`src/rtl/io_arb_pkg.sv`:
```
// Shared state encoding, address limit and counter width for the IO port arbiter.
package io_arb_pkg;

    typedef enum logic [1:0] {
        IDLE    = 2'd0,
        STROBE  = 2'd1,
        ACK     = 2'd2,
        RECOVER = 2'd3
    } state_t;

    localparam logic [7:0] IO_ADDR_MAX = 8'h07;
    localparam int         CNT_W       = 4;

    function automatic logic addr_in_range(input logic [7:0] addr);
        return (addr <= IO_ADDR_MAX);
    endfunction

endpackage

```
`src/rtl/io_port_arbiter_rr_arb2.sv`:
```
// Two-requester round-robin grant; purely combinational, zero latency.
// No backpressure: the one-hot grant is only meaningful while en_i is high.
module rr_arb2 (
    input  logic       en_i,
    input  logic [1:0] req_i,
    input  logic       last_i,
    output logic [1:0] gnt_o
);

    // last_i = 1 means m1 won the previous arbitration, so m0 wins a tie.
    always_comb begin
        gnt_o = 2'b00;
        if (en_i) begin
            if (req_i == 2'b11) gnt_o = last_i ? 2'b01 : 2'b10;
            else                gnt_o = req_i;
        end
    end

endmodule

```
`src/rtl/io_port_arbiter.sv`:
```
// Round-robin sequencer for two masters onto the 8-channel IO port; ack after S+1 cycles (1 if out of range).
// Masters hold req until their ack; a losing request simply waits, it is only sampled in IDLE.
module io_port_arbiter
    import io_arb_pkg::*;
#(
    parameter int STROBE_CYCLES   = 2,
    parameter int RECOVERY_CYCLES = 1
) (
    input  logic       clk,
    input  logic       rst,
    input  logic       m0_req,
    input  logic       m0_we,
    input  logic [7:0] m0_addr,
    input  logic [7:0] m0_wdata,
    output logic       m0_ack,
    output logic [7:0] m0_rdata,
    output logic       m0_err,
    input  logic       m1_req,
    input  logic       m1_we,
    input  logic [7:0] m1_addr,
    input  logic [7:0] m1_wdata,
    output logic       m1_ack,
    output logic [7:0] m1_rdata,
    output logic       m1_err,
    output logic [7:0] io_addr,
    output logic       io_re,
    output logic       io_we,
    output logic [7:0] io_din,
    input  logic [7:0] io_dout,
    output logic       busy
);

    localparam logic [CNT_W-1:0] STROBE_LD = CNT_W'(STROBE_CYCLES - 1);
    localparam logic [CNT_W-1:0] RECOV_LD  = CNT_W'((RECOVERY_CYCLES > 0) ? RECOVERY_CYCLES - 1 : 0);
    localparam logic [CNT_W-1:0] CNT_ONE   = CNT_W'(1);

    state_t           state_q;
    logic [CNT_W-1:0] cnt_q;
    logic             last_q;
    logic             gnt_m1_q;
    logic [7:0]       io_addr_q, io_din_q;
    logic             io_re_q, io_we_q;
    logic             m0_ack_q, m1_ack_q, m0_err_q, m1_err_q;
    logic [7:0]       m0_rdata_q, m1_rdata_q;
    logic             busy_q;

    logic [1:0]       gnt;
    logic             sel_we;
    logic [7:0]       sel_addr, sel_wdata;

    rr_arb2 u_rr_arb2 (
        .en_i   (state_q == IDLE),
        .req_i  ({m1_req, m0_req}),
        .last_i (last_q),
        .gnt_o  (gnt)
    );

    assign sel_we    = gnt[1] ? m1_we    : m0_we;
    assign sel_addr  = gnt[1] ? m1_addr  : m0_addr;
    assign sel_wdata = gnt[1] ? m1_wdata : m0_wdata;

    always_ff @(posedge clk) begin
        if (rst) begin
            state_q    <= IDLE;
            cnt_q      <= '0;
            last_q     <= 1'b1;
            gnt_m1_q   <= 1'b0;
            io_addr_q  <= 8'h00;
            io_din_q   <= 8'h00;
            io_re_q    <= 1'b0;
            io_we_q    <= 1'b0;
            m0_ack_q   <= 1'b0;
            m1_ack_q   <= 1'b0;
            m0_err_q   <= 1'b0;
            m1_err_q   <= 1'b0;
            m0_rdata_q <= 8'h00;
            m1_rdata_q <= 8'h00;
            busy_q     <= 1'b0;
        end else begin
            m0_ack_q <= 1'b0;
            m1_ack_q <= 1'b0;
            m0_err_q <= 1'b0;
            m1_err_q <= 1'b0;
            case (state_q)
                IDLE: begin
                    if (gnt != 2'b00) begin
                        last_q    <= gnt[1];
                        gnt_m1_q  <= gnt[1];
                        io_addr_q <= sel_addr;
                        io_din_q  <= sel_wdata;
                        busy_q    <= 1'b1;
                        if (addr_in_range(sel_addr)) begin
                            state_q <= STROBE;
                            io_re_q <= ~sel_we;
                            io_we_q <= sel_we;
                            cnt_q   <= STROBE_LD;
                        end else begin
                            // Out-of-range: skip the strobe and complete with an error.
                            state_q <= ACK;
                            if (gnt[1]) begin
                                m1_ack_q   <= 1'b1;
                                m1_err_q   <= 1'b1;
                                m1_rdata_q <= 8'h00;
                            end else begin
                                m0_ack_q   <= 1'b1;
                                m0_err_q   <= 1'b1;
                                m0_rdata_q <= 8'h00;
                            end
                        end
                    end
                end
                STROBE: begin
                    if (cnt_q == '0) begin
                        if (io_re_q) begin
                            if (gnt_m1_q) m1_rdata_q <= io_dout;
                            else          m0_rdata_q <= io_dout;
                        end
                        io_re_q  <= 1'b0;
                        io_we_q  <= 1'b0;
                        m0_ack_q <= ~gnt_m1_q;
                        m1_ack_q <= gnt_m1_q;
                        state_q  <= ACK;
                    end else begin
                        cnt_q <= cnt_q - CNT_ONE;
                    end
                end
                ACK: begin
                    if (RECOVERY_CYCLES == 0) begin
                        state_q <= IDLE;
                        busy_q  <= 1'b0;
                    end else begin
                        state_q <= RECOVER;
                        cnt_q   <= RECOV_LD;
                    end
                end
                RECOVER: begin
                    if (cnt_q == '0) begin
                        state_q <= IDLE;
                        busy_q  <= 1'b0;
                    end else begin
                        cnt_q <= cnt_q - CNT_ONE;
                    end
                end
                default: begin
                    state_q <= IDLE;
                    busy_q  <= 1'b0;
                end
            endcase
        end
    end

    assign io_addr  = io_addr_q;
    assign io_din   = io_din_q;
    assign io_re    = io_re_q;
    assign io_we    = io_we_q;
    assign m0_ack   = m0_ack_q;
    assign m1_ack   = m1_ack_q;
    assign m0_err   = m0_err_q;
    assign m1_err   = m1_err_q;
    assign m0_rdata = m0_rdata_q;
    assign m1_rdata = m1_rdata_q;
    assign busy     = busy_q;

endmodule

```
`config.mk`:
```
export PLATFORM = asap7
export DESIGN_NAME = io_port_arbiter
export DESIGN_NICKNAME = d
export VERILOG_FILES = /design/src/rtl/io_arb_pkg.sv /design/src/rtl/io_port_arbiter_rr_arb2.sv /design/src/rtl/io_port_arbiter.sv
export SDC_FILE = /design/constraint.sdc
export NUM_CORES = 1
export LEC_CHECK = 0
export ABC_AREA = 0
export BUFFER_PORTS_ARGS = -buffer_cell BUFx2_ASAP7_75t_R
export CAP_MARGIN = 20
export CORE_UTILIZATION = 30
export CORNER = BC
export DETAILED_ROUTE_END_ITERATION = 16
export SLEW_MARGIN = 20
export SYNTH_ARGS = -nofsm -noshare
export SYNTH_HDL_FRONTEND = slang
export SYNTH_SLANG_ARGS = --single-unit
```
`constraint.sdc`:
```
# times in ps, capacitances in fF
create_clock -name clk -period 660 [get_ports clk]
set_clock_uncertainty 20 [all_clocks]
set_input_delay 99 -clock clk [delete_from_list [all_inputs] [get_ports clk]]
set_output_delay 99 -clock clk [all_outputs]
set_load 5 [all_outputs]
```
`asap7_excerpts/config.mk`:
```
# Some lines of asap7/config.mk
# The design's config.mk overrides what is set with ?=.
export DONT_USE_CELLS          = *x1p*_ASAP7* *xp*_ASAP7*
export DONT_USE_CELLS          += SDF* ICG*
export IO_PLACER_H             ?= M4
export IO_PLACER_V             ?= M5
export PLACE_DENSITY ?= 0.60
export MIN_ROUTING_LAYER       ?= M2
export MIN_CLK_ROUTING_LAYER   ?= M4
export MAX_ROUTING_LAYER       ?= M7
```
`asap7_excerpts/tech.lef`:
```
# Some lines of asap7/lef/asap7_tech_1x_201209.lef
LAYER M1
  TYPE ROUTING ;
  DIRECTION VERTICAL ;
  PITCH 0.036 ;
  WIDTH 0.018 ;
END M1
LAYER M2
  TYPE ROUTING ;
  DIRECTION HORIZONTAL ;
  WIDTH 0.018 ;
  PITCH 0.045 0.036 ;
END M2
LAYER M3
  TYPE ROUTING ;
  DIRECTION VERTICAL ;
  PITCH 0.036 ;
  WIDTH 0.018 ;
END M3
LAYER M4
  TYPE ROUTING ;
  DIRECTION HORIZONTAL ;
  PITCH 0.048 ;
  WIDTH 0.024 ;
END M4
LAYER M5
  TYPE ROUTING ;
  DIRECTION VERTICAL ;
  PITCH 0.048 ;
  WIDTH 0.024 ;
END M5
LAYER M6
  TYPE ROUTING ;
  DIRECTION HORIZONTAL ;
  PITCH 0.064 ;
  WIDTH 0.032 ;
END M6
LAYER M7
  TYPE ROUTING ;
  DIRECTION VERTICAL ;
  PITCH 0.064 ;
  WIDTH 0.032 ;
  TYPE ROUTING ;
  DIRECTION VERTICAL ;
END M7
# Some lines of asap7/lef/asap7sc7p5t_28_R_1x_220121a.lef
SITE asap7sc7p5t
  CLASS CORE ;
  SIZE 0.054 BY 0.270 ;
END asap7sc7p5t
```
`asap7_excerpts/setRC.tcl`:
```
# Some lines of asap7/setRC.tcl
# kohm/um and fF/um, for estimates until the routed wires are extracted.
set_layer_rc -layer M2 -resistance 4.62311E-02 -capacitance 1.84542E-01
set_layer_rc -layer M3 -resistance 3.63251E-02 -capacitance 1.53955E-01
set_layer_rc -layer M4 -resistance 2.03083E-02 -capacitance 1.89434E-01
set_layer_rc -layer M5 -resistance 1.93005E-02 -capacitance 1.71593E-01
set_layer_rc -layer M6 -resistance 1.18619E-02 -capacitance 1.76146E-01
set_layer_rc -layer M7 -resistance 1.25311E-02 -capacitance 1.47030E-01
set_wire_rc -signal -resistance 3.23151E-02 -capacitance 1.73323E-01
set_wire_rc -clock -resistance 5.13971E-02 -capacitance 1.44549E-01
```
`asap7_excerpts/cells.lib`:
```
/* An excerpt, not the whole library; the values are those that the flow read. Cells: for some kinds
   of gate, the type with the most total area after synthesis (run 1). Some cells of the worst setup
   path after synthesis (run 1) are included. Delay tables are given for some arcs of that path.
   Units and nominal conditions, the same in each file, are given once. Everything else is left out.
   */
/* asap7/lib/NLDM/asap7sc7p5t_INVBUF_RVT_FF_nldm_220122.lib.gz */
library (asap7sc7p5t_INVBUF_RVT_FF_nldm_211120) {
  delay_model : table_lookup;
  capacitive_load_unit (1,ff);
  leakage_power_unit : "1pW";
  time_unit : "1ps";
  voltage_unit : "1V";
  input_threshold_pct_fall : 50;
  input_threshold_pct_rise : 50;
  nom_temperature : 0;
  nom_voltage : 0.77;
  output_threshold_pct_fall : 50;
  output_threshold_pct_rise : 50;
  slew_lower_threshold_pct_fall : 10;
  slew_lower_threshold_pct_rise : 10;
  slew_upper_threshold_pct_fall : 90;
  slew_upper_threshold_pct_rise : 90;
  operating_conditions (PVT_0P77V_0C) {
    process : 1;
    temperature : 0;
    voltage : 0.77;
  }
  cell (INVx1_ASAP7_75t_R) {
    area : 0.04374;
    leakage_power () {
      value : 32.6162;
    }
    pin (Y) {
      direction : output;
      function : "!A";
    }
    pin (A) {
      direction : input;
      capacitance : 0.683716;
      rise_capacitance : 0.683678;
      fall_capacitance : 0.683716;
    }
  }
}
/* asap7/lib/NLDM/asap7sc7p5t_OA_RVT_FF_nldm_211120.lib.gz */
library (asap7sc7p5t_OA_RVT_FF_nldm_211120) {
  lu_table_template (delay_template_7x7_x1) {
    variable_1 : input_net_transition;
    variable_2 : total_output_net_capacitance;
  }
  cell (OA211x2_ASAP7_75t_R) {
    area : 0.11664;
    leakage_power () {
      value : 109.87;
    }
    pin (Y) {
      direction : output;
      function : "(A1 * B * C) + (A2 * B * C)";
      timing () {
        related_pin : "A1";
        timing_sense : positive_unate;
        timing_type : combinational;
        cell_rise (delay_template_7x7_x1) {
          index_1 ("5, 10, 20, 40, 80, 160, 320");
          index_2 ("1.44, 2.88, 5.76, 11.52, 23.04, 46.08, 92.16");
          values ( \
            "19.359, 22.2435, 27.0076, 35.3296, 50.8627, 81.2559, 141.809", \
            "20.7787, 23.5675, 28.3545, 36.6793, 52.2151, 82.6145, 143.169", \
            "23.5121, 26.3686, 31.1376, 39.4683, 55.003, 85.4034, 145.958", \
            "28.0014, 30.8976, 35.7234, 44.0786, 59.5893, 89.9978, 150.557", \
            "33.9644, 36.8678, 41.6748, 50.0743, 65.5818, 96.2303, 156.845", \
            "41.4382, 44.5349, 49.4355, 57.8493, 73.4317, 103.985, 165.014", \
            "50.4811, 53.9209, 59.2136, 67.7377, 83.2293, 113.633, 174.25" \
          );
        }
      }
    }
    pin (A1) {
      direction : input;
      capacitance : 0.541166;
      rise_capacitance : 0.536639;
      fall_capacitance : 0.541166;
    }
    pin (A2) {
      direction : input;
      capacitance : 0.570419;
      rise_capacitance : 0.570067;
      fall_capacitance : 0.570419;
    }
    pin (B) {
      direction : input;
      capacitance : 0.437017;
      rise_capacitance : 0.437017;
      fall_capacitance : 0.430291;
    }
    pin (C) {
      direction : input;
      capacitance : 0.447261;
      rise_capacitance : 0.447261;
      fall_capacitance : 0.439142;
    }
  }
}
/* asap7/lib/NLDM/asap7sc7p5t_SIMPLE_RVT_FF_nldm_211120.lib.gz */
library (asap7sc7p5t_SIMPLE_RVT_FF_nldm_250407) {
  lu_table_template (delay_template_7x7) {
    variable_1 : input_net_transition;
    variable_2 : total_output_net_capacitance;
  }
  cell (AND2x2_ASAP7_75t_R) {
    area : 0.08748;
    cell_leakage_power : 91.3895;
    leakage_power () {
      value : 91.3895;
    }
    pin (Y) {
      direction : output;
      function : "(A * B)";
    }
    pin (A) {
      direction : input;
      capacitance : 0.565527;
      rise_capacitance : 0.565527;
      fall_capacitance : 0.554236;
    }
    pin (B) {
      direction : input;
      capacitance : 0.577011;
      rise_capacitance : 0.576139;
      fall_capacitance : 0.577011;
    }
  }
  cell (NOR2x1_ASAP7_75t_R) {
    area : 0.08748;
    pin (Y) {
      direction : output;
      function : "(!A * !B)";
      timing () {
        related_pin : "B";
        timing_sense : negative_unate;
        timing_type : combinational;
        cell_rise (delay_template_7x7) {
          index_1 ("5, 10, 20, 40, 80, 160, 320");
          index_2 ("0.72, 1.44, 2.88, 5.76, 11.52, 23.04, 46.08");
          values ( \
            "5.97304, 7.93538, 11.7201, 19.1487, 33.8854, 63.3077, 122.093", \
            "7.35075, 9.4301, 13.2457, 20.7021, 35.4657, 64.9064, 123.721", \
            "9.11875, 11.9025, 16.3684, 23.8618, 38.6546, 68.128, 126.977", \
            "11.4874, 15.1058, 20.9371, 30.0901, 45.1159, 74.5354, 133.43", \
            "14.5919, 19.3293, 27.0275, 39.0425, 57.5385, 87.6138, 146.398", \
            "18.7822, 24.9336, 34.8863, 50.7146, 75.1764, 112.421, 172.605", \
            "24.3169, 32.3296, 45.2711, 65.9873, 98.0907, 147.468, 222.148" \
          );
        }
      }
    }
    pin (A) {
      direction : input;
      capacitance : 1.08944;
      rise_capacitance : 1.05275;
      fall_capacitance : 1.08944;
    }
    pin (B) {
      direction : input;
      capacitance : 1.10419;
      rise_capacitance : 1.10419;
      fall_capacitance : 1.10223;
    }
  }
  cell (OR5x1_ASAP7_75t_R) {
    area : 0.11664;
    pin (Y) {
      direction : output;
      function : "(A) + (B) + (C) + (D) + (E)";
      timing () {
        related_pin : "E";
        timing_sense : positive_unate;
        timing_type : combinational;
        cell_fall (delay_template_7x7) {
          index_1 ("5, 10, 20, 40, 80, 160, 320");
          index_2 ("0.72, 1.44, 2.88, 5.76, 11.52, 23.04, 46.08");
          values ( \
            "31.5083, 34.6834, 39.835, 48.3359, 63.0679, 90.3514, 143.77", \
            "32.3439, 35.5111, 40.6736, 49.1681, 63.9006, 91.1815, 144.6", \
            "33.7983, 36.968, 42.1233, 50.6051, 65.3382, 92.6386, 146.06", \
            "36.176, 39.3605, 44.5211, 53.0345, 67.7755, 95.0875, 148.482", \
            "39.1863, 42.4702, 47.7857, 56.4203, 71.3412, 98.781, 152.188", \
            "43.464, 46.8916, 52.3713, 61.2829, 76.4368, 104.05, 157.606", \
            "50.9656, 54.6716, 60.5459, 69.905, 85.5438, 113.487, 167.243" \
          );
        }
      }
    }
    pin (A) {
      direction : input;
      capacitance : 0.56734;
      rise_capacitance : 0.56734;
      fall_capacitance : 0.565436;
    }
    pin (B) {
      direction : input;
      capacitance : 0.522478;
      rise_capacitance : 0.511084;
      fall_capacitance : 0.522478;
    }
    pin (C) {
      direction : input;
      capacitance : 0.520474;
      rise_capacitance : 0.508527;
      fall_capacitance : 0.520474;
    }
    pin (D) {
      direction : input;
      capacitance : 0.52088;
      rise_capacitance : 0.508005;
      fall_capacitance : 0.52088;
    }
    pin (E) {
      direction : input;
      capacitance : 0.561649;
      rise_capacitance : 0.547954;
      fall_capacitance : 0.561649;
    }
  }
}
/* asap7/lib/NLDM/asap7sc7p5t_SEQ_RVT_FF_nldm_220123.lib */
library (asap7sc7p5t_SEQ_RVT_FF_nldm_220123) {
  cell (DFFHQNx1_ASAP7_75t_R) {
    area : 0.2916;
    leakage_power () {
      value : 150.698;
    }
    pin (QN) {
      direction : output;
      function : "IQN";
    }
    pin (CLK) {
      direction : input;
      capacitance : 0.52201;
      rise_capacitance : 0.517449;
      fall_capacitance : 0.52201;
    }
    pin (D) {
      direction : input;
      capacitance : 0.62135;
      rise_capacitance : 0.62135;
      fall_capacitance : 0.619256;
    }
    ff (IQN,IQNN) {
      clocked_on : "CLK";
      next_state : "!D";
    }
  }
}
```
Yosys cells after proc, flatten, opt, wreduce, memory -nomap -nowiden
Index checks and enable logic that the tools add are counted.

Multiplexer cells: 48. Bitwise logic cells: 3. $add $sub $neg: 1. Order comparisons: 1. Equality and inequality tests: 15. Reductions and logical operators: 14.

Operator list (number): two-way mux 8 bit (14); case mux 8 bit (2 select lines) (2); inequality test 2 bit, second input constant (11); two-way mux 1 bit (15); two-way mux 2 bit (7); AND reduction 7 bit (2); two-way mux 4 bit (3); case mux 4 bit (3 select lines) (1); case mux 1 bit (2 select lines) (5); AND reduction 3 bit (3); less-or-equal comparator 8 x 3 -> 1 bit, second input constant (1); case mux 2 bit (4 select lines) (1); == test 2 bit, second input constant (3); nonzero test 2 bit (3); logical NOT 4 bit (1); AND reduction 4 bit (1); OR reduction 2 bit (2); subtractor 4 x 1 -> 4 bit, second input constant (1); NOT 1 bit (3); == test 2 x 1 -> 1 bit, second input constant (1); logical NOT 2 bit (1); AND reduction 2 bit (1).

Word-level logic and storage cells: 97. Register bits after elaboration: 47. Input bits: 46. Output and inout port bits: 39.

Longest topological paths before layout
Gate-level depths: netlist (run 1).

Word-level depth: 8. Gate-level depth with buffers: 9. Mapped depth without buffers: 6.

By module
Synthesis (run 1) repeated with hierarchy kept, for this count alone.

Cell total of the unflattened synthesis: 310. Area, all modules: 36.960 um2.

By module, submodules not included: io_port_arbiter (instances 1, area each 36.610 um2, seq. area each 13.705 um2, cells an instance 306); rr_arb2 (instances 1, area each 0.350 um2, seq. area each 0.000 um2, cells an instance 4).

Least setup slack after synthesis (run 1)
No wires, ideal clock.

Kind: input-to-reg. From: input port m1_addr[7]. To: register m0_rdata_q[6] (netlist: m0_rdata[6]). Library setup time: 15.1 ps. Data arrival time: 225.7 ps. Setup slack: 399.3 ps. Data required time: 624.9 ps. Path buffers: 1. Cell stages on the path: 6. Cells stage by stage: OR5x1 NOR2x1 OA21x2 BUFx6f OA211x2 AO21x2.

Longest elaborated chain between the ends: 4.

Ends and longest elaborated chain: start, declared (RTL line io_port_arbiter.sv:20) `input logic [7:0] m1_addr,`; two-way mux 8 bit (RTL line io_port_arbiter.sv:59) `assign sel_addr = gnt[1] ? m1_addr : m0_addr;`; less-or-equal comparator 8 x 3 -> 1 bit (RTL line io_arb_pkg.sv:15) `return (addr <= IO_ADDR_MAX);`; inequality test 2 bit (no source line); AND reduction 7 bit (no source line); end signal, assigned (RTL line io_port_arbiter.sv:116) `else m0_rdata_q <= io_dout;`; end, declared (RTL line io_port_arbiter.sv:44) `logic [7:0] m0_rdata_q, m1_rdata_q;`.

Every way passes these cells. A chain may end at the register's enable or synchronous reset.

Worst setup path in the final report (run 1)
From: register state_q[1]. To: register m0_rdata_q[6] (netlist: m0_rdata[6]).

Longest elaborated chain between the ends: 6. Elaborated cells between the ends (all ways): 15. Those cells by class: order compare (1); eq/ne (7); mux (3); reduce/logical (4).

Ends and longest elaborated chain: start, declared (RTL line io_port_arbiter.sv:37) `state_t state_q;`; start signal, assigned (RTL line io_port_arbiter.sv:64) `state_q <= IDLE;`; start signal, assigned (RTL line io_port_arbiter.sv:93) `state_q <= STROBE;`; start signal, assigned (RTL line io_port_arbiter.sv:99) `state_q <= ACK;`; logical NOT 2 bit (RTL line io_port_arbiter.sv:52, io_port_arbiter.sv:84); two-way mux 2 bit (RTL line io_port_arbiter_rr_arb2.sv:13) `if (en_i) begin`; two-way mux 8 bit (RTL line io_port_arbiter.sv:59); less-or-equal comparator 8 x 3 -> 1 bit (RTL line io_arb_pkg.sv:15); inequality test 2 bit (no source line); AND reduction 7 bit (no source line).

Parallel ways exist; a longest one is shown, timed or not.

Cells and area after synthesis (run 1), for the excerpt's cell types
Instances and area: DFFHQNx1 (number 47, total area 13.705 um2); OA211x2 (number 48, total area 5.599 um2); INVx1 (number 60, total area 2.624 um2); AND2x2 (number 18, total area 1.575 um2); NOR2x1 (number 10, total area 0.875 um2); OR5x1 (number 2, total area 0.233 um2); types not in the excerpt (22) (number 103, total area 10.410 um2); total (number 288, total area 35.021 um2).

Worst setup path after synthesis (run 1), arc by arc
No wires, ideal clock.

Kind: input-to-reg. Arrival at the input port: 99.0 ps.

Arcs: OR5x1 (pins E to Y, edge in and out fall to fall, input slew 0.0 ps, output load 2.73 fF, arc delay 38.5 ps); NOR2x1 (pins B to Y, edge in and out fall to rise, input slew 21.9 ps, output load 1.58 fF, arc delay 12.6 ps); OA21x2 (pins A1 to Y, edge in and out rise to rise, input slew 16.3 ps, output load 5.63 fF, arc delay 25.7 ps); BUFx6f (pins A to Y, edge in and out rise to rise, input slew 20.8 ps, output load 8.37 fF, arc delay 18.5 ps); OA211x2 (pins A1 to Y, edge in and out rise to rise, input slew 12.1 ps, output load 0.63 fF, arc delay 19.8 ps); AO21x2 (pins B to Y, edge in and out rise to rise, input slew 8.5 ps, output load 0.62 fF, arc delay 11.6 ps).

Data arrival time: 225.7 ps. Data required time: 624.9 ps. Setup slack: 399.3 ps.

==> impl_results.md, run 1 <==
* Result of the run: completed
* MaxCap Viol Count at 0
* Critical path type: reg -> reg
* PD cells at 7990 nW/um2
* Worst-path clk slew at 21 ps
* Finished Cell Area at 43.5 um2
* Skew-Pair Late Insertion Delay at 43 ps
* Die W at 12.8 um
* Core Box Area at 113 um2
* Cell with the most instances after synthesis: INVx1
* Clock root cell: BUFx4
* Routed M2 length at approximately 300 um
* Setup_tns at 0 ps
* Post-CTS sizing at 0
* GRT Overall Usage at between 5 and 6%
* I/O pins at 85
* Synthesized area per cell at roughly 0.12 um2
* N_diodes at 0
* Placer Congestion at 0.517
* Final hold vios at 0
* Unrepaired setup endpoints after global routing: no
* Residual DRC count at 0
* P_leak at 28.0 nW
* Final Critical Period at 295 ps
* Post-DP HPWL at 574 um
* DRT Wirelength at just under 800 um
* Syn. warnings at 1
* Die Y at 12.8 um
* Maximum clock rate at ~3400 MHz
* Global-route wire length before repair at 1240 um
* Final period utilization at approximately 45%
* Top-area cell type share of the netlist area at 39.1%
* Nets at 408
* Pin count of the biggest net entering global routing at 45
* Worst Max-Slew Pin Slew at 190 ps
* Via Count at about 2,800
* Starting density of the core at approximately 31%
* Worst path required time at a little under 700 ps
* Total CTS buffers at 5
* GRT overflow at 0
* Hold-fix buffers, CTS at 0
* Vias in the first global route at approximately 2,600
* Ranking of synthesized cells by area: DFFHQNx1 (39%), OA211x2 (16%), INVx1 (7.5%)
* M4 wire length at 57 um
* Peak supply drop at 2620 uV
* Via density at ~6.3
* DRT antenna net count at 0
* M3 Wirelength at 371 um
* Share of cells above drive strength 1 at 52.1%
* CTS tree: built
* Die area at 164 um2
* Std-Cell Rows at 39
* Worst rel slew slack at between 40 and 50%
* Top FF cell, synth: DFFHQNx1
* Post-Syn Area at 35.0 um2
* Dpl cell area at 41.9 um2
* Final setup vio count at 0
* Distinct cells, synth at 28
* Area Overhead vs Synth at 24.3%
* Hold Crit Class: reg -> reg
* Ys async rst share at 0%
* Max Slew Vio Count at 0
* Drt wl/cell at 1.78 um
* Initial DRT Pass Iterations at 4
* CTS sink cnt at 47
* Crit path capture type: flop
* IO buf count at between 80 and 90
* Post-synth top cells: INVx1 (60), OA211x2 (48), DFFHQNx1 (47)
* Maximum buffer depth of the clock tree at 2
* Sequential area share after synthesis at 39.1%
* Startpoint types: flop
* WP data arrival at around 310 ps
* CTS H-Tree Depth at 2
* Mapped Nets at 334
* Synth Register Bits at 47
* Crit-path max FO at 32
* 1st-iter DRT viols at 56
* Leading area contributor after synthesis: DFFHQNx1
* Cells after Synth at between 200 and 300
* Post-CTS Setup Inserts at 0
-- state kept, by name, indices dropped and copies added, names as in the netlist --
register / flops
m0_ack: 1
gnt_m1_q: 1
m0_err: 1
m1_err: 1
state_q: 2
m1_rdata: 8
io_addr: 8
m1_ack: 1
last_q: 1
m0_rdata: 8
io_we: 1
io_din: 8
cnt_q: 4
io_re: 1
busy: 1
-- report_power, final --
group / switching (mW) / internal, mW
Sequential: 0.00921 / 0.124
Combinational: 0.0588 / 0.0493
Clock: 0.0379 / 0.0686
-- path summary, 6_finish.rpt --
| kind | startpoint | endpoint | cells after the start | slack (ps) |
|---|---|---|---|---|
| worst max register to register | state_q[1]$_SDFFE_PP0P_ | m0_rdata[6]$_SDFFE_PP0P_ | 6 | 365 |
| worst min-delay path | io_we$_SDFFE_PP0P_ | io_we$_SDFFE_PP0P_ | 2 | 32 |
| worst min register to register | io_we$_SDFFE_PP0P_ | io_we$_SDFFE_PP0P_ | 2 | 32 |
| worst max-delay path | state_q[1]$_SDFFE_PP0P_ | m0_rdata[6]$_SDFFE_PP0P_ | 6 | 365 |
-- worst max-delay path: stages (launching register included) --
cell,delay (ps)
DFFHQNx1,72
NAND2x1,33
AO211x2,51
NOR2x1,23
OA21x2,38
NOR2x2,22
AO21x2,20
-- kinds of logic (layout without fill, tap and decap cells) --
| logic type | after synthesis | in the layout | share of synthesized area, % |
|---|---|---|---|
| compound gates | 92 | 92 | 30.0 |
| buf+inv | 77 | 152 | 11.8 |
| simple gates | 72 | 72 | 19.1 |
| flops | 47 | 47 | 39.1 |
-- routing by layer --
layer / GRT usage, % / vias to the layer above / share of wire [%]
M1: - / 1112 / -
M2: 12.9 / 1426 / 39
M3: 10.9 / 173 / 47
M4: 1.85 / 64 / 7.2
M5: 2.81 / 0 / 6.7
M6: 0 / 0 / 0
M7: 0 / - / 0
-- per-stage QoR --
step,cells,total power [mW],setup slack [ps],utilization (%),hold slack (ps)
after floorplan,288,0.226,399,-,27.1
after global placement,433,0.246,339,37.0,32.8
after detailed placement,433,0.246,336,37.0,32.7
after CTS,441,0.350,367,38.5,32.9
after global routing,441,0.358,356,38.5,35.2
final,441,0.348,365,38.5,31.8
-- cell type report --
type,count,area [um2]
Inverter,60,2.62
Tap cell,78,2.27
Multi-Input combinational cell,164,17.2
Sequential cell,47,13.7
Timing Repair Buffer,84,6.12
Fill cell,569,69.6
Clock buffer,8,1.62
-- layout by cell type (no fill, tap or decap), types with 5 or more instances in the layout --
| cell | instances |
|---|---|
| OA21x2 | 11 |
| DFFHQNx1 | 47 |
| NAND2x1 | 17 |
| BUFx2 | 84 |
| AND2x2 | 18 |
| OA211x2 | 48 |
| AO21x1 | 12 |
| OR3x1 | 7 |
| NOR2x1 | 10 |
| BUFx4 | 5 |
| AO21x2 | 10 |
| AND3x1 | 8 |
| INVx1 | 60 |
Power figures use the tool's default switching activity.
==> inputs of run 2 (changes only) <==
--- a/config.mk
+++ b/config.mk
@@ -5,7 +5,7 @@
 export SDC_FILE = /design/constraint.sdc
 export NUM_CORES = 1
 export LEC_CHECK = 0
-export ABC_AREA = 0
+export ABC_AREA = 1
 export BUFFER_PORTS_ARGS = -buffer_cell BUFx2_ASAP7_75t_R
 export CAP_MARGIN = 20
 export CORE_UTILIZATION = 30
==> constraint.sdc (replaced) <==
# times in ps, capacitances in fF
create_clock -name clk -period 277 [get_ports clk]
set_clock_uncertainty 20 [all_clocks]
set_input_delay 41.55 -clock clk [delete_from_list [all_inputs] [get_ports clk]]
set_output_delay 41.55 -clock clk [all_outputs]
set_load 5 [all_outputs]
==> run 2 against run 1 <==
Against the previous run: global-route usage shrank 0.14 points; worst hold slack got worse by 30 ps; fmax increased by 16%; power increased to 2.9 times the previous value; area after synthesis increased by 17%; clock-buffer cell count fell by 1; die area increased by 15%; sequential power increased by 150%; via count rose by 8.1%; worst setup slack worse by 340 ps; critical path type unchanged.
==> impl_results.md, run 2 <==
* Die area at 188 um2 (+15%)
* Starting density of the core at 30.4% (-0.59 points)
* Cell seen most often among critical-path stages: AOI21x1
* Final Critical Period at 254 ps (-40.8 ps)
* Critical path type: reg -> reg
* Most frequent cells in the layout: BUFx2 (85), INVx1 (59), DFFHQNx1 (47)
* Mapped Nets at 377 (+13%)
* Worst Max-Slew Pin Slew at 90.5 ps (-99.0 ps)
* Std-Cell Rows at 43 (+10%)
* Initial DRT Pass Iterations at 3 (-1)
* CP max-delay cell: DFFHQNx1
* Ranking of synthesized cells by area: DFFHQNx1 (33%), NAND3x1 (9.0%), OAI21x1 (8.2%)
* Ys async rst share at 0% (unchanged)
* Leading area contributor after synthesis: DFFHQNx1
* Global-route wire length before repair at 1410 um (+14%)
* Final setup vio count at 0 (unchanged)
* Peak supply drop at 3540 uV (+35%)
* Max Slew Vio Count at 0 (unchanged)
* MaxCap Viol Count at 0 (unchanged)
* Total CTS buffers at 5 (unchanged)
* Final period utilization at 91.7% (+47 points)
* Fillcell total at 677 (+19%)
* Final setup margin at 23.0 ps (-342 ps)
* 1st-iter DRT viols at 54 (-3.6%)
* P_int at 0.578 mW (+140%)
* Crit path capture type: flop
* Worst path cell trace: INVx1, AOI21x1, BUFx3, NAND3x1, NAND2x2, NOR2x2, INVx2, NOR2x2, AOI21x1, BUFx6f, NAND3x1, AOI21x1
* Sw Ratio at 42.0% (+12 points)
* Sequential group share of total power at 33.2% (-5.1 points)
* Clock root cell: BUFx4
* P_leak at 29.9 nW (+7.1%)
* Tot Pwr at 0.996 mW (+190%)
* Dpl ws at 12.0 ps (-324 ps)
* Area Overhead vs Synth at 21.6%
* Nets at 463 (+13%)
* Share of cells above drive strength 1 at 39.7% (-12 points)
* Via density at 5.95 (-5.4%)
* Worst-path clk slew at 22 ps (about the same)
* Synth Register Bits at 47 (unchanged)
* Switching power at 0.418 mW (+290%)
* Top FF cell, synth: DFFHQNx1
* GRT Overall Usage at 5.64% (-0.14 points)
* Top-area cell type share of the netlist area at 33.3% (-5.8 points)
* Register area at 13.7 um2 (unchanged)
* Max Used Layer: M5
* M3 Wirelength at 380 um (+2.4%)
* Distinct cells, synth at 24 (-14%)
* CTS H-Tree Depth at 2 (unchanged)
* Unrepaired setup endpoints after global routing: no
* Clock network power share at 16.4% (-14 points)
* Logic pwr share at 50.4% (+19 points)
* Cell with the most instances after synthesis: INVx1
* Routed M2 length at 363 um (+19%)
* Post-DP HPWL at 677 um (+18%)
* Cells after Synth at 331 (+15%)
* Core Box Area at 135 um2 (+20%)
* Post-synth top cells: INVx1 (59), DFFHQNx1 (47), OA21x2 (33)
* Post-Syn Area at 41.1 um2 (+17%)
* Residual DRC count at 0 (unchanged)
* Synthesized area per cell at 0.124 um2 (+2.2%)
* WP data arrival at 265 ps (-48 ps)
* Final hold vios at 0 (unchanged)
* CTS tree: built
* Maximum clock rate at 3940 MHz (+16%)
* M4 wire length at 62 um (+8.8%)
* Crit path largest cell delay at 44 ps (-28 ps)
* PD cells at 19,900 nW/um2 (+150%)
* N_diodes at 0 (unchanged)
* Drt wl/cell at 1.68 um (-5.9%)
* Sequential area share after synthesis at 33.3% (-5.8 points)
* Die W at 13.7 um (+7.0%)
* Setup_tns at 0 ps (unchanged)
* DRT antenna net count at 0 (unchanged)
* Footprint of the multi-input gates at 22.7 um2 (+32%)
* IO buf count at 84 (unchanged)
* Syn. warnings at 1 (unchanged)
* Vias in the first global route at 2,981 (+14%)
* Crit-path max FO at 16 (-50%)
* Die Y at 13.7 um (+7.0%)
* DRT Wirelength at 846 um (+7.5%)
* Worst path required time at 288 ps (-390 ps)
* Startpoint types: flop
* Worst rel slew slack at 71.7% (+31 points)
* Hold Crit Class: in -> reg
* Commonest non-fill, non-tap cell in the layout: BUFx2
* Via Count at 3,000 (+8.1%)
* Placer Congestion at 0.520 (+0.62%)
* Maximum buffer depth of the clock tree at 2 (unchanged)
* Pin count of the biggest net entering global routing at 30 (-33%)
* CTS sink cnt at 47 (unchanged)
* Result of the run: completed
* Skew-Pair Late Insertion Delay at 43 ps (about the same)
* GRT overflow at 0 (unchanged)
* I/O pins at 85 (unchanged)
run 2: critical path: cells and delay by family (launching register included):
kind	cells	cell delay (ps)
compound gates	3	40
simple gates	5	61
flops	1	44
buf+inv	4	69
run 2: kinds of logic (layout without fill, tap and decap cells):
family | Yosys count | in the layout | share of synthesized area [%]
flops | 47 | 47 | 33.3
simple gates | 89 | 89 | 25.0
buf+inv | 80 | 167 | 11.4
compound gates | 115 | 115 | 30.2
run 2: final timing paths:
path                                                  to  slack, ps  depth (start not counted)                   from
worst min register to register     cnt_q[3]$_SDFFE_PP0P_         17                          1  cnt_q[3]$_SDFFE_PP0P_
worst max register to register  m0_rdata[3]$_SDFFE_PP0P_         23                         12    last_q$_SDFFE_PP1P_
worst min-delay path             io_addr[5]$_SDFFE_PP0P_          2                          5             m0_addr[5]
worst max-delay path            m0_rdata[3]$_SDFFE_PP0P_         23                         12    last_q$_SDFFE_PP1P_
run 2: through the flow:
step	hold slack [ps]	utilization, %	cells	instance area, um2
2_1_floorplan	15.6	-	331	41.1
3_3_place_gp	16.9	36.2	495	49.0
3_5_place_dp	17.2	36.2	495	49.0
4_1_cts	2.35	36.9	504	50.0
5_1_grt	2.10	36.9	504	50.0
6_report	2.12	36.9	504	50.0
run 2: repair_timing:
action	in CTS	in global routing
endpoints found under the hold margin	1	0
gates resized for setup	0	0
setup buffers	0	0
hold buffers	1	0
run 2: power by group through the flow:
stage	Sequential, mW	Combinational, mW	Clock, mW
after global routing	0.333	0.526	0.174
after detailed placement	0.342	0.504	0
after global placement	0.342	0.502	0
final	0.331	0.502	0.163
after floorplan	0.338	0.441	0
after CTS	0.331	0.505	0.167
run 2: area by class of cell:
type                            count  area share (%)
Multi-Input combinational cell    204            45.5
Clock buffer                        7            1.72
Tap cell                           86            5.02
Inverter                           63            5.78
Clock inverter                      1           0.146
Sequential cell                    47            27.4
Timing Repair Buffer               96            14.4
run 2: per-layer routing:
metal	track usage [%]	up-vias
M5	1.91	0
M7	0	-
M1	-	1246
M4	1.96	44
M3	10.6	143
M6	0	0
M2	13.2	1567
==> inputs of run 3 (changes only) <==
--- a/config.mk
+++ b/config.mk
@@ -10,7 +10,9 @@
 export CAP_MARGIN = 20
 export CORE_UTILIZATION = 30
 export CORNER = BC
+export CTS_BUF_LIST = BUFx2_ASAP7_75t_R BUFx4_ASAP7_75t_R BUFx8_ASAP7_75t_R
 export DETAILED_ROUTE_END_ITERATION = 16
+export SETUP_SLACK_MARGIN = 30.0
 export SLEW_MARGIN = 20
 export SYNTH_ARGS = -nofsm -noshare
 export SYNTH_HDL_FRONTEND = slang
==> run 3 against run 2 <==
Against the previous run: sequential share of layout area fell by 1.3 points; wire length rose by 5.8%; sequential power barely moved; first-iteration DRC count fell by 67%; combinational power rose by 14%.
==> impl_results.md, run 3 (synthesis results as in run 2) <==
* Result of the run: completed
* Starting density of the core at 30.4% (unchanged)
* Global-route wire length before repair at 1490 um (+5.8%)
* Crit-path max FO at 16 (unchanged)
* GRT overflow at 0 (unchanged)
* Clock root cell: BUFx4
* Dpl cell area at 49.0 um2 (about the same)
* Die W at 13.7 um (unchanged)
* CTS sink cnt at 47 (unchanged)
* PD cells at 20,000 nW/um2 (+0.38%)
* CP max-delay cell: DFFHQNx1
* DRT Wirelength at 895 um (+5.8%)
* Worst hold path startpoint: m0_addr[7]
* WP buf/inv at 3 (-1)
* Startpoint types: flop
* Commonest non-fill, non-tap cell in the layout: BUFx2
* Register-to-Register Setup Slack at 37 ps (+14 ps)
* Final period utilization at 86.7% (-5.0 points)
* Nets at 487 (+5.2%)
* MaxCap Viol Count at 0 (unchanged)
* Final hold vios at 0 (unchanged)
* Final setup vio count at 0 (unchanged)
* Core Box Area at 135 um2 (unchanged)
* N_diodes at 0 (unchanged)
* CTS tree: built
* Register area at 13.7 um2 (unchanged)
* Maximum clock rate at 4160 MHz (+5.8%)
* Most frequent cells in the layout: BUFx2 (87), INVx1 (58), DFFHQNx1 (47)
* Worst path required time at 288 ps (about the same)
* Drt wl/cell at 1.70 um (+0.98%)
* Worst-path clk slew at 21 ps (about the same)
* WHS Path Cells at 4 (-1)
* I/O pins at 85 (unchanged)
* Crit-path leading delay family: simple AND/OR/NAND/NOR gates
* Residual DRC count at 0 (unchanged)
* FF-to-FF End: m1_rdata[0]$_SDFFE_PP0P_
* Post-DP HPWL at 699 um (+3.3%)
* Final Critical Period at 240 ps (-13.8 ps)
* Critical path type: reg -> reg
* Hold_ws at 5.25 ps (+3.13 ps)
* Die area at 188 um2 (unchanged)
* P_leak at 32.3 nW (+7.8%)
* IO buf count at 84 (unchanged)
* Number of cells on the critical path at 11 (-1)
* WP data arrival at 251 ps (-13 ps)
* GRT Overall Usage at 5.99% (+0.35 points)
* Hold path endpoint: io_addr[7]$_SDFFE_PP0P_
* Worst path cell trace: NAND2x2, INVx4, BUFx6f, NAND3x1, NAND2x2, NOR2x2, NAND3x1, OAI21x1, BUFx6f, OAI21x1, AOI21x1
* Crit path largest cell delay at 46 ps (+2 ps)
* Hold Crit Class: in -> reg
* Peak supply drop at 4060 uV (+15%)
* Initial DRT Pass Iterations at 3 (unchanged)
* Maximum buffer depth of the clock tree at 2 (unchanged)
* CTS H-Tree Depth at 2 (unchanged)
* R2R cell count at 11 (-1)
* 1st-iter DRT viols at 18 (-67%)
* Setup_tns at 0 ps (unchanged)
* Finished Cell Area at 52.4 um2 (+4.8%)
* Placer Congestion at 0.531 (+2.2%)
* Share of cells above drive strength 1 at 43.7% (+4.0 points)
* Worst rel slew slack at 73.2% (+1.5 points)
* Via density at 5.83 (-2.1%)
* Reg2Reg Launch Point: state_q[1]$_SDFFE_PP0P_
* Std-Cell Rows at 43 (unchanged)
* Crit path capture type: flop
* Die Y at 13.7 um (unchanged)
* Unrepaired setup endpoints after global routing: yes
* Vias in the first global route at 3,106 (+4.2%)
* Fillcell total at 682 (+0.74%)
* Worst Max-Slew Pin Slew at 85.8 ps (-4.69 ps)
* Via Count at 3,077 (+2.6%)
* Area Overhead vs Synth at 27.4%
* DRT antenna net count at 0 (unchanged)
* Max Slew Vio Count at 0 (unchanged)
* Pin count of the biggest net entering global routing at 28 (-6.7%)
* Footprint of the multi-input gates at 22.8 um2 (+0.51%)
* Total CTS buffers at 5 (unchanged)
* Skew-Pair Late Insertion Delay at 43 ps (about the same)
==> run 3: changes by cell type in the layout (fill, tap and decap cells not counted), sizes merged <==
cell / before / now
BUF: 103 / 126
INV: 64 / 65
==> run 3: worst max-delay path by stage <==
stage	slack, ps	end	from
6_report	37	m1_rdata[0]$_SDFFE_PP0P_	state_q[1]$_SDFFE_PP0P_
3_3_place_gp	16	m1_rdata[1]$_SDFFE_PP0P_	m0_req
3_5_place_dp	13	m1_rdata[4]$_SDFFE_PP0P_	m0_req
2_1_floorplan	18	m1_rdata[0]$_SDFFE_PP0P_	last_q$_SDFFE_PP1P_
4_1_cts	31	m0_rdata[7]$_SDFFE_PP0P_	cnt_q[0]$_SDFFE_PP0P_
5_1_grt	29	m0_rdata[2]$_SDFFE_PP0P_	cnt_q[1]$_SDFFE_PP0P_
==> run 3: worst register-to-register path, stage by stage (launching register included) <==
cell      delay [ps]
DFFHQNx1          46
NAND2x2           18
INVx4             10
BUFx6f            17
NAND3x1           19
NAND2x2           11
NOR2x2            11
NAND3x1           15
OAI21x1           15
BUFx6f            22
OAI21x1           17
AOI21x1            9
==> run 3: power by group <==
group | internal [mW] | switching, mW
Sequential | 0.314 | 0.0165
Clock | 0.0629 | 0.0849
Combinational | 0.235 | 0.334
==> run 3: final cells by class <==
cell class / instances / area share [%]
Tap cell: 86 / 4.79
Inverter: 63 / 5.56
Clock buffer: 6 / 1.31
Timing Repair Buffer: 120 / 18.3
Clock inverter: 2 / 0.250
Sequential cell: 47 / 26.2
Multi-Input combinational cell: 204 / 43.6
==> run 3: repair_timing <==
item / 4_1_cts / 5_1_grt
cloned: 1 / 0
resized for setup: 3 / 7
hold buffers: 2 / 1
endpoints found under the hold margin: 2 / 1
setup buffers: 5 / 16
endpoints found under the setup margin: 22 / 30
pin swaps: 4 / 10
==> run 3: routing by layer <==
metal	share of wire (%)	track usage [%]	routed length (um)	up-vias
M1	-	-	-	1296
M2	42	13.9	380	1582
M3	46	11.5	411	153
M4	7.5	1.91	67	46
M5	4.0	1.87	36	0
M6	0	0	0	0
M7	0	0	0	-
==> run 3: through the flow <==
step | setup WS, ps | power (mW) | std cells | util (%)
2_1_floorplan | 18.2 | 0.780 | 331 | -
3_3_place_gp | 15.5 | 0.845 | 495 | 36.2
3_5_place_dp | 13.0 | 0.848 | 495 | 36.2
4_1_cts | 30.9 | 1.01 | 511 | 37.4
5_1_grt | 28.8 | 1.09 | 528 | 38.7
6_report | 36.8 | 1.05 | 528 | 38.7
